**config.mk**
```make
export PLATFORM = asap7
export DESIGN_NAME = mult_core_fp6
export DESIGN_NICKNAME = d
export VERILOG_FILES = /design/src/rtl/mult_core_fp6.sv
export SDC_FILE = /design/constraint.sdc
export NUM_CORES = 1
export LEC_CHECK = 0
export BUFFER_PORTS_ARGS = -buffer_cell BUFx2_ASAP7_75t_R
export CAP_MARGIN = 20
export CORE_MARGIN = 1
export CORE_UTILIZATION = 45
export CORNER = BC
export CTS_BUF_LIST = BUFx2_ASAP7_75t_R
export CTS_CLUSTER_SIZE = 16
export DETAILED_ROUTE_END_ITERATION = 10
export GPL_TIMING_DRIVEN = 0
export PLACE_DENSITY = 0.71
export RECOVER_POWER = 100
export SETUP_SLACK_MARGIN = 40.0
export SLEW_MARGIN = 0
export SYNTH_ARGS = -nofsm -noshare
export SYNTH_HDL_FRONTEND = slang
export SYNTH_SLANG_ARGS = --single-unit
```
**constraint.sdc**
```tcl
# times in ps, capacitances in fF
create_clock -name clk -period 1168 [get_ports clk]
set_clock_uncertainty 10 [all_clocks]
set_input_delay 233.6 -clock clk [delete_from_list [all_inputs] [get_ports clk]]
set_output_delay 233.6 -clock clk [all_outputs]
set_load 2 [all_outputs]
```
**src/rtl/mult_core_fp6.sv**
```systemverilog
// mult_core_fp6: LANES-wide FP6 (E2M3, bias 1) multiplier front end.
// Stage 1 decodes the operands into sign, significand and effective exponent.
// Stage 2 forms the raw significand product and exponent for the normalizer.
// The two stages form a valid/ready pipeline with backpressure. A saturating
// counter records accepted outputs that have any overflowed lane.
module mult_core_fp6 #(
  parameter int LANES = 4,
  parameter int CNT_W = 16
) (
  input  logic                 clk,
  input  logic                 rst_n,
  input  logic                 in_valid,
  output logic                 in_ready,
  input  logic [LANES*6-1:0]   in_a,
  input  logic [LANES*6-1:0]   in_b,
  output logic                 out_valid,
  input  logic                 out_ready,
  output logic [LANES-1:0]     out_sign,
  output logic [LANES*3-1:0]   out_e,
  output logic [LANES*8-1:0]   out_m,
  output logic [LANES-1:0]     out_zero,
  output logic [CNT_W-1:0]     ovf_cnt,
  input  logic                 cnt_clr
);

  // Pipeline occupancy and handshake control
  logic s1_valid_q, s1_valid_d;
  logic s2_valid_q, s2_valid_d;
  logic s1_load, s2_load, out_xfer;

  // Stage 1 registers (decoded operands)
  logic [LANES-1:0]   s1_sign_q, s1_zero_q;
  logic [LANES*4-1:0] s1_sig_a_q, s1_sig_b_q;
  logic [LANES*2-1:0] s1_eff_a_q, s1_eff_b_q;

  // Stage 2 registers (products)
  logic [LANES-1:0]   out_sign_q, out_zero_q;
  logic [LANES*3-1:0] out_e_q;
  logic [LANES*8-1:0] out_m_q;

  // Overflow event counter
  logic [CNT_W-1:0] ovf_cnt_q, ovf_cnt_d;

  // Per-lane combinational results
  logic [LANES-1:0]   dec_sign, dec_zero;
  logic [LANES*4-1:0] dec_sig_a, dec_sig_b;
  logic [LANES*2-1:0] dec_eff_a, dec_eff_b;
  logic [LANES*3-1:0] mul_e;
  logic [LANES*8-1:0] mul_m;
  logic [LANES-1:0]   lane_ovf;

  // Stage 2 refills whenever it is empty or its content leaves this cycle,
  // so an empty stage 2 always pulls stage 1 forward (bubbles collapse).
  assign s2_load  = ~s2_valid_q | out_ready;
  assign in_ready = ~s1_valid_q | s2_load;
  assign s1_load  = in_valid & in_ready;
  assign out_xfer = s2_valid_q & out_ready;

  generate
    for (genvar gi = 0; gi < LANES; gi++) begin : g_lane
      logic [5:0] a_l, b_l;
      logic [7:0] prod;
      logic [2:0] e_sum;

      assign a_l = in_a[6*gi +: 6];
      assign b_l = in_b[6*gi +: 6];

      // Decode: hidden bit set for normals; subnormals share exponent 1.
      assign dec_sign[gi]          = a_l[5] ^ b_l[5];
      assign dec_sig_a[4*gi +: 4]  = {|a_l[4:3], a_l[2:0]};
      assign dec_sig_b[4*gi +: 4]  = {|b_l[4:3], b_l[2:0]};
      assign dec_eff_a[2*gi +: 2]  = (a_l[4:3] == 2'b00) ? 2'd1 : a_l[4:3];
      assign dec_eff_b[2*gi +: 2]  = (b_l[4:3] == 2'b00) ? 2'd1 : b_l[4:3];
      assign dec_zero[gi]          = (a_l[4:0] == 5'd0) | (b_l[4:0] == 5'd0);

      // Multiply: a product >= 2.0 is shifted right and bumps the exponent.
      // Minimum exponent sum is 1+1-1=1, maximum 3+3-1+1=6, so 3 bits suffice.
      assign prod  = {4'b0, s1_sig_a_q[4*gi +: 4]} * {4'b0, s1_sig_b_q[4*gi +: 4]};
      assign e_sum = {1'b0, s1_eff_a_q[2*gi +: 2]} + {1'b0, s1_eff_b_q[2*gi +: 2]}
                     - 3'd1 + {2'b0, prod[7]};
      assign mul_m[8*gi +: 8] = s1_zero_q[gi] ? 8'd0 : (prod[7] ? {1'b0, prod[7:1]} : prod);
      assign mul_e[3*gi +: 3] = s1_zero_q[gi] ? 3'd0 : e_sum;

      // Exponent bit 2 flags overflow; zero lanes never count.
      assign lane_ovf[gi] = out_e_q[3*gi+2] & ~out_zero_q[gi];
    end
  endgenerate

  // Next-state for stage valid bits and the saturating counter
  always_comb begin
    s1_valid_d = s1_valid_q;
    s2_valid_d = s2_valid_q;
    ovf_cnt_d  = ovf_cnt_q;
    if (in_ready) s1_valid_d = in_valid;
    if (s2_load)  s2_valid_d = s1_valid_q;
    if (cnt_clr) begin
      ovf_cnt_d = '0;
    end else if (out_xfer && (|lane_ovf) && !(&ovf_cnt_q)) begin
      ovf_cnt_d = ovf_cnt_q + CNT_W'(1);
    end
  end

  // Stage 1 register: capture decoded operands on input transfer
  always_ff @(posedge clk) begin
    if (!rst_n) begin
      s1_valid_q <= 1'b0;
      s1_sign_q  <= '0;
      s1_zero_q  <= '0;
      s1_sig_a_q <= '0;
      s1_sig_b_q <= '0;
      s1_eff_a_q <= '0;
      s1_eff_b_q <= '0;
    end else begin
      s1_valid_q <= s1_valid_d;
      if (s1_load) begin
        s1_sign_q  <= dec_sign;
        s1_zero_q  <= dec_zero;
        s1_sig_a_q <= dec_sig_a;
        s1_sig_b_q <= dec_sig_b;
        s1_eff_a_q <= dec_eff_a;
        s1_eff_b_q <= dec_eff_b;
      end
    end
  end

  // Stage 2 register: capture products; holds while stalled
  always_ff @(posedge clk) begin
    if (!rst_n) begin
      s2_valid_q <= 1'b0;
      out_sign_q <= '0;
      out_zero_q <= '0;
      out_e_q    <= '0;
      out_m_q    <= '0;
    end else begin
      s2_valid_q <= s2_valid_d;
      if (s2_load && s1_valid_q) begin
        out_sign_q <= s1_sign_q;
        out_zero_q <= s1_zero_q;
        out_e_q    <= mul_e;
        out_m_q    <= mul_m;
      end
    end
  end

  // Overflow counter register
  always_ff @(posedge clk) begin
    if (!rst_n) ovf_cnt_q <= '0;
    else        ovf_cnt_q <= ovf_cnt_d;
  end

  assign out_valid = s2_valid_q;
  assign out_sign  = out_sign_q;
  assign out_zero  = out_zero_q;
  assign out_e     = out_e_q;
  assign out_m     = out_m_q;
  assign ovf_cnt   = ovf_cnt_q;

endmodule

```
**asap7_excerpts/config.mk**
```make
# Some lines of asap7/config.mk
# A value set with ?= is a default, which the design's own settings replace.
export DONT_USE_CELLS          = *x1p*_ASAP7* *xp*_ASAP7*
export DONT_USE_CELLS          += SDF* ICG*
export PLACE_DENSITY ?= 0.60
export MIN_ROUTING_LAYER       ?= M2
export MIN_CLK_ROUTING_LAYER   ?= M4
export MAX_ROUTING_LAYER       ?= M7
```
**asap7_excerpts/tech.lef**
```lef
# Some lines of asap7/lef/asap7_tech_1x_201209.lef
LAYER M2
  TYPE ROUTING ;
  DIRECTION HORIZONTAL ;
  WIDTH 0.018 ;
  PITCH 0.045 0.036 ;
END M2
LAYER M3
  TYPE ROUTING ;
  DIRECTION VERTICAL ;
  PITCH 0.036 ;
  WIDTH 0.018 ;
END M3
LAYER M4
  TYPE ROUTING ;
  DIRECTION HORIZONTAL ;
  PITCH 0.048 ;
  WIDTH 0.024 ;
END M4
LAYER M5
  TYPE ROUTING ;
  DIRECTION VERTICAL ;
  PITCH 0.048 ;
  WIDTH 0.024 ;
END M5
LAYER M6
  TYPE ROUTING ;
  DIRECTION HORIZONTAL ;
  PITCH 0.064 ;
  WIDTH 0.032 ;
END M6
LAYER M7
  TYPE ROUTING ;
  DIRECTION VERTICAL ;
  PITCH 0.064 ;
  WIDTH 0.032 ;
  TYPE ROUTING ;
  DIRECTION VERTICAL ;
END M7
# Some lines of asap7/lef/asap7sc7p5t_28_R_1x_220121a.lef
SITE asap7sc7p5t
  CLASS CORE ;
  SIZE 0.054 BY 0.270 ;
END asap7sc7p5t
```
**asap7_excerpts/setRC.tcl**
```tcl
# Some lines of asap7/setRC.tcl
# Resistance in kohm and capacitance in fF, per um of wire. Final timing uses extracted values instead.
set_layer_rc -layer M2 -resistance 4.62311E-02 -capacitance 1.84542E-01
set_layer_rc -layer M3 -resistance 3.63251E-02 -capacitance 1.53955E-01
set_layer_rc -layer M4 -resistance 2.03083E-02 -capacitance 1.89434E-01
set_layer_rc -layer M5 -resistance 1.93005E-02 -capacitance 1.71593E-01
set_layer_rc -layer M6 -resistance 1.18619E-02 -capacitance 1.76146E-01
set_layer_rc -layer M7 -resistance 1.25311E-02 -capacitance 1.47030E-01
set_wire_rc -signal -resistance 3.23151E-02 -capacitance 1.73323E-01
set_wire_rc -clock -resistance 5.13971E-02 -capacitance 1.44549E-01
```
**asap7_excerpts/cells.lib**
```liberty
/* Excerpt of the cell library that the flow read, with its values unchanged. Cells: for some kinds
   of gate, the type with the most instances after synthesis. Some cells of the worst setup path
   after layout are included. Delay tables are given for some arcs of that path. All files have the
   units and conditions of the first. Everything else is left out. */
/* asap7/lib/NLDM/asap7sc7p5t_INVBUF_RVT_FF_nldm_220122.lib.gz */
library (asap7sc7p5t_INVBUF_RVT_FF_nldm_211120) {
  delay_model : table_lookup;
  capacitive_load_unit (1,ff);
  leakage_power_unit : "1pW";
  time_unit : "1ps";
  voltage_unit : "1V";
  input_threshold_pct_fall : 50;
  input_threshold_pct_rise : 50;
  nom_temperature : 0;
  nom_voltage : 0.77;
  output_threshold_pct_fall : 50;
  output_threshold_pct_rise : 50;
  slew_lower_threshold_pct_fall : 10;
  slew_lower_threshold_pct_rise : 10;
  slew_upper_threshold_pct_fall : 90;
  slew_upper_threshold_pct_rise : 90;
  operating_conditions (PVT_0P77V_0C) {
    process : 1;
    temperature : 0;
    voltage : 0.77;
  }
  lu_table_template (delay_template_7x7_x1) {
    variable_1 : input_net_transition;
    variable_2 : total_output_net_capacitance;
  }
  cell (BUFx2_ASAP7_75t_R) {
    area : 0.0729;
    pin (Y) {
      direction : output;
      function : "A";
      timing () {
        related_pin : "A";
        timing_sense : positive_unate;
        timing_type : combinational;
        cell_fall (delay_template_7x7_x1) {
          index_1 ("5, 10, 20, 40, 80, 160, 320");
          index_2 ("1.44, 2.88, 5.76, 11.52, 23.04, 46.08, 92.16");
          values ( \
            "13.3951, 15.6055, 19.421, 26.363, 39.8217, 66.6058, 120.096", \
            "15.033, 17.2451, 21.0313, 27.9712, 41.4448, 68.2199, 121.71", \
            "18.1586, 20.3794, 24.1683, 31.066, 44.5322, 71.325, 124.821", \
            "22.9131, 25.2633, 29.1814, 36.1697, 49.6531, 76.4239, 129.922", \
            "29.5341, 32.0679, 36.0939, 43.2757, 56.7233, 83.4518, 136.725", \
            "38.7051, 41.5085, 45.8997, 53.2235, 66.7106, 93.3994, 146.873", \
            "51.8613, 55.0698, 59.9474, 67.7138, 81.4166, 108.192, 161.789" \
          );
        }
      }
    }
    pin (A) {
      direction : input;
      capacitance : 0.577042;
    }
  }
  cell (INVx1_ASAP7_75t_R) {
    area : 0.04374;
    leakage_power () {
      value : 32.6162;
    }
    pin (Y) {
      direction : output;
      function : "!A";
    }
    pin (A) {
      direction : input;
      capacitance : 0.683716;
    }
  }
}
/* asap7/lib/NLDM/asap7sc7p5t_OA_RVT_FF_nldm_211120.lib.gz */
library (asap7sc7p5t_OA_RVT_FF_nldm_211120) {
  cell (OA211x2_ASAP7_75t_R) {
    area : 0.11664;
    leakage_power () {
      value : 109.87;
    }
    pin (Y) {
      direction : output;
      function : "(A1 * B * C) + (A2 * B * C)";
    }
    pin (A1) {
      direction : input;
      capacitance : 0.541166;
    }
    pin (A2) {
      direction : input;
      capacitance : 0.570419;
    }
    pin (B) {
      direction : input;
      capacitance : 0.437017;
    }
    pin (C) {
      direction : input;
      capacitance : 0.447261;
    }
  }
}
/* asap7/lib/NLDM/asap7sc7p5t_SIMPLE_RVT_FF_nldm_211120.lib.gz */
library (asap7sc7p5t_SIMPLE_RVT_FF_nldm_250407) {
  lu_table_template (delay_template_7x7) {
    variable_1 : input_net_transition;
    variable_2 : total_output_net_capacitance;
  }
  cell (OR3x1_ASAP7_75t_R) {
    area : 0.08748;
    pin (Y) {
      direction : output;
      function : "(A) + (B) + (C)";
      timing () {
        related_pin : "C";
        timing_sense : positive_unate;
        timing_type : combinational;
        cell_fall (delay_template_7x7) {
          index_1 ("5, 10, 20, 40, 80, 160, 320");
          index_2 ("0.72, 1.44, 2.88, 5.76, 11.52, 23.04, 46.08");
          values ( \
            "19.7481, 22.3152, 26.5745, 33.9556, 47.627, 74.3527, 127.546", \
            "20.6325, 23.1986, 27.4568, 34.8433, 48.5186, 75.2448, 128.466", \
            "22.3352, 24.8895, 29.1497, 36.5426, 50.231, 76.9363, 130.167", \
            "24.8863, 27.5249, 31.9081, 39.4055, 53.1461, 79.8719, 133.097", \
            "28.8688, 31.6153, 36.1276, 43.787, 57.6517, 84.5071, 137.781", \
            "35.5537, 38.5003, 43.2339, 51.0964, 65.1403, 92.0723, 145.468", \
            "46.9844, 50.262, 55.4162, 63.687, 78.1133, 105.19, 158.615" \
          );
        }
      }
    }
    pin (A) {
      direction : input;
      capacitance : 0.653695;
    }
    pin (B) {
      direction : input;
      capacitance : 0.613187;
    }
    pin (C) {
      direction : input;
      capacitance : 0.646268;
    }
  }
}
/* asap7/lib/NLDM/asap7sc7p5t_SEQ_RVT_FF_nldm_220123.lib */
library (asap7sc7p5t_SEQ_RVT_FF_nldm_220123) {
  cell (DFFHQNx1_ASAP7_75t_R) {
    area : 0.2916;
    leakage_power () {
      value : 150.698;
    }
    pin (QN) {
      direction : output;
      function : "IQN";
    }
    pin (CLK) {
      direction : input;
      capacitance : 0.52201;
    }
    pin (D) {
      direction : input;
      capacitance : 0.62135;
    }
    ff (IQN,IQNN) {
      clocked_on : "CLK";
      next_state : "!D";
    }
  }
}
```
* Yosys cells after proc, flatten, opt, wreduce, memory -nomap -nowiden
Cells that the tools add are included.
Word-level totals: flip-flop bits (word level) 126, input port bits 53, output and inout bits 70, word-level logic and storage cells 104
Cells by class: $add $sub $neg 13, multiply operators 4, mux-type cells 20, bitwise logic cells 23, reduce and logical (&&, ||, !) cells 31
Operators by type and width (count):
- $mux 7 | 8
- $logic_not 5->1 | 8
- $mul 4x4->8 | 4
- $reduce_or 2->1 | 9
- $add 16x1->16 const B | 1
- $logic_not 2->1 | 8
- $mux 2 | 8
- $reduce_and 16->1 | 1
- $add 2x2->3 | 4
- $add 3x1->3 | 4
- $mux 3 | 4
- $sub 3x1->3 const B | 4
- $not 1->1 | 7
- $and 1x1->1 | 6
- $or 1x1->1 | 6
- $reduce_or 4->1 | 1
- $xor 1x1->1 | 4
- $logic_and 1x1->1 | 3
- $logic_not 1->1 | 1

* Logic depth before layout (Yosys ltp)
depth after elaboration 5, gate-level depth with buffers 15, gate-level depth less buffers 14

* Worst setup path before layout
OpenSTA, ideal clock, no wires.
kind input to output, start point input out_ready, end point output in_ready, data arrival time 288.0 ps, data required time 924.4 ps, setup slack 636.4 ps, stages on the path 2, buffers on the path 1, path through OR3x1 -> BUFx2
On the way: longest elaborated chain between the ends 2
Ends and longest elaborated chain:
- from (decl) | line 17 | input logic out_ready,
- $or 1x1->1 | line 54 | assign s2_load = ~s2_valid_q | out_ready;
- $or 1x1->1 | line 55 | assign in_ready = ~s1_valid_q | s2_load;
- to (decl) | line 13 | output logic in_ready,
Every way passes these cells.

* Worst setup path in the final report
Same ends and word-level chain as after synthesis.

* Cells and area after synthesis, for the excerpt's cell types
Instances and area:
- INVx1 | count 146, total area 6.386 um^2
- DFFHQNx1 | count 122, total area 35.575 um^2
- OA211x2 | count 66, total area 7.698 um^2
- BUFx2 | count 42, total area 3.062 um^2
- OR3x1 | count 40, total area 3.499 um^2
- other types (32) | count 470, total area 53.465 um^2
- all cells | count 886, total area 109.685 um^2

* Slew, load and delay along the final worst setup path
With extracted wires. A load is pins plus wire; the timer also models wire resistance, so a delay can differ from the table's value at that load.
Launch: kind input to output, arrival at the input port 233.6 ps
Arc by arc:
- BUFx2 | timing arc A->Y, edge in and out fall->fall, wire delay to the input 0.1 ps, input slew 0.2 ps, fanout 3, load 3.03 fF, arc delay 14.0 ps
- OR3x1 | timing arc C->Y, edge in and out fall->fall, wire delay to the input 0.6 ps, input slew 11.4 ps, fanout 5, load 5.67 fF, arc delay 33.9 ps
- BUFx2 | timing arc A->Y, edge in and out fall->fall, wire delay to the input 1.8 ps, input slew 34.9 ps, fanout 10, load 10.53 fF, arc delay 32.9 ps
- BUFx2 | timing arc A->Y, edge in and out fall->fall, wire delay to the input 1.2 ps, input slew 31.9 ps, fanout 1, load 2.24 fF, arc delay 22.2 ps
End of the path: data arrival time 340.4 ps, data required time 924.4 ps, setup slack 584.0 ps

==> reports/metrics.yaml <==
period_minus_slack_ps: 584.0
drt_iter0_markers: 185
cp-end-kind: "output pin"
dieWidth_um: 17.61
wl_per_cell_um: 1.996
hold_viol_final: 0
yosys_register_bits: 122
m4RoutedLength_um: 206
drv_cap: 0
drc: 0
setup_viol: 0
vias_per_cell: 6.886
fin_nets: 1103
core-area_um2: 239.3
ff2ff_path_depth: 14
synth.top_cell.area_share: 0.3243
routed_wl_mm: 2.301
synthCells: 886
layout_setup_ws_ps: 584.0
cts_resized: 0
grt_pass1_wl_mm: 3.525
tns_ps: 0
postPlaceCellArea_um2: 121.7
netlist_area_um2: 109.7
mostFrequentLayoutCells: "183 x BUFx2, 146 x INVx1, 122 x DFFHQNx1"
dp_slack_ps: 587.5
firstDrtPassIters: 3
die_area_um2: 310.2
clk_latency_ps: 62
portBuffers: 118
synth.area.top_cells: "DFFHQNx1 32%, OA211x2 7.0%, XNOR2x2 6.1%, INVx1 5.8%, NOR2x1 4.9%"
path_clk_slew_ps: 29
num_rows: 57
fmax_mhz: 1712
crit_required_ps: 924
start_util: 0.4583
cts_buffers: 17
yosysWarningCount: 1
layout_commonest_cell: "BUFx2"
p_per_area_nw_per_um2: 2942
postSynthAreaPerCell_um2: 0.1238
worst-path-max-fanout: 10
gp_congestion: 0.5381
grt_max_degree: 17
dpl.hpwl_mm: 1.808
ctsHoldBuffers: 0
synthToLayoutAreaGrowth_pct: 13.31
cts_max_path_buffers: 2
ys_seq_area_frac: 0.3243
critical_path_class: "input port to output pin"
peakVddDrop_v: 0.001070
fin_area_um2: 124.3
htreeDepth: 4
min_path_cells: 2
holdWs_ps: 34.01
status: "completed"
wl_m3_mm: 1.094
fillers: 1318
post-route-period-util: 0.5000
tightest_slew_ps: 78.26
grt_pass1_vias: 7166
leakage_nw: 80.98
cp-start-kind: "input port"
synth_area_leader_cell: "DFFHQNx1"
post-cts-setup-buffers: 0
relSlewSlack: 0.7554
hold_class: "flop to flop"
rsz0062_at_grt: "no"
grt_usage: 0.09041
die_h_um: 17.61
antennaDiodeCount: 0
drive_gt1_frac: 0.4148
yosys.cell_types.count: 37
arrival_ps: 340
cts_tree: "built"
clockRootBuffer: "BUFx2"
ant_nets: 0
io_pins: 123
final-max-slew-violation-count: 0
wl_m2_um: 934
gr-total-overflow: 0
cts_sinks: 122
vias: 7940
area by class of cell:
cell class	count	area [um^2]	share of cell area
Clock inverter	15	1.473	0.01185
Timing Repair Buffer	118	8.602	0.06922
Tie cell	4	0.1750	0.001408
Multi-Input combinational cell	559	62.90	0.5061
Sequential cell	122	35.58	0.2863
Clock buffer	17	1.239	0.009972
Tap cell	114	3.324	0.02675
Inverter	146	6.386	0.05138
Buffer	58	4.607	0.03707
metal layers:
metal  global-route usage  vias to the layer above  share of wire
M1                      -                     3144              -
M6                      0                        0              0
M5                0.02209                        0          0.028
M3                 0.1772                      392           0.48
M2                 0.2159                     4336           0.41
M4                0.02672                       68          0.090
M7                      0                        -              0
cells in the mapped netlist:
cell      instances
OAI22x1           2
NOR3x1            1
AO21x1           43
AO211x2           2
OA31x2            3
AO32x1           26
BUFx2            42
XNOR2x1          10
AND3x1           26
OR4x1             8
OR2x2            31
OR3x1            40
NOR2x1           62
FAx1             24
NAND3x1           1
OA21x2           24
DFFHQNx1        122
OAI21x1          10
NAND2x1          54
INVx1           146
OA22x2            3
XNOR2x2          42
BUFx3             8
MAJx2             8
AOI21x1           6
BUFx6f            3
OR5x1            10
AO221x1           2
AND2x2           29
AOI22x1           2
OA211x2          66
BUFx4f            5
AOI211x1          4
XOR2x2           14
AO22x1            5
TIELOx1           1
OA33x2            1
power breakdown:
| part | internal, mW | total (mW) | switching [mW] |
|---|---|---|---|
| sequential | 0.167 | 0.173 | 0.00614 |
| clock | 0.0298 | 0.103 | 0.0733 |
| combinational | 0.0443 | 0.0895 | 0.0452 |
registers in the layout, summed over array words and instances, names as in the netlist:
register,cells
out_e,12
out_m,28
out_sign,4
out_valid,1
out_zero,4
ovf_cnt,16
s1_eff_a_q,8
s1_eff_b_q,8
s1_sig_a_q,16
s1_sig_b_q,16
s1_sign_q,4
s1_valid_q,1
s1_zero_q,4
through the flow:
step / utilization / power, mW / instances
floorplan: - / 0.2516 / 889
global route: 0.5193 / 0.3760 / 1153
finish: 0.5193 / 0.3657 / 1153
detailed placement: 0.5087 / 0.2686 / 1121
global placement: 0.5087 / 0.2679 / 1121
CTS: 0.5200 / 0.3664 / 1153
path summary, 6_finish.rpt:
path / startpoint / end / slack [ps]
min: out_m[16] / out_m[16] / 34
max: out_ready / in_ready / 584
min reg2reg: out_m[16] / out_m[16] / 34
max reg2reg: s1_sig_b_q[9] / out_e[8] / 745
critical path: stages:
cell and delay, ps:
BUFx2 14, OR3x1 34, BUFx2 33, BUFx2 22
cells by family (layout without fill, tap and decap cells):
logic type                 count (synthesis)  count (layout)  synth area share
adders and majority gates                 32              32           0.05423
DFF                                      122             122            0.3243
buffers and inverters                    204             354            0.1018
and+or+nand+nor                          262             262            0.2140
AOI/OAI and AO/OA                        199             199            0.2074
other                                      1               4         0.0003988
xor gates and xnor gates                  66              66           0.09783
Power figures use the tool's default switching activity.
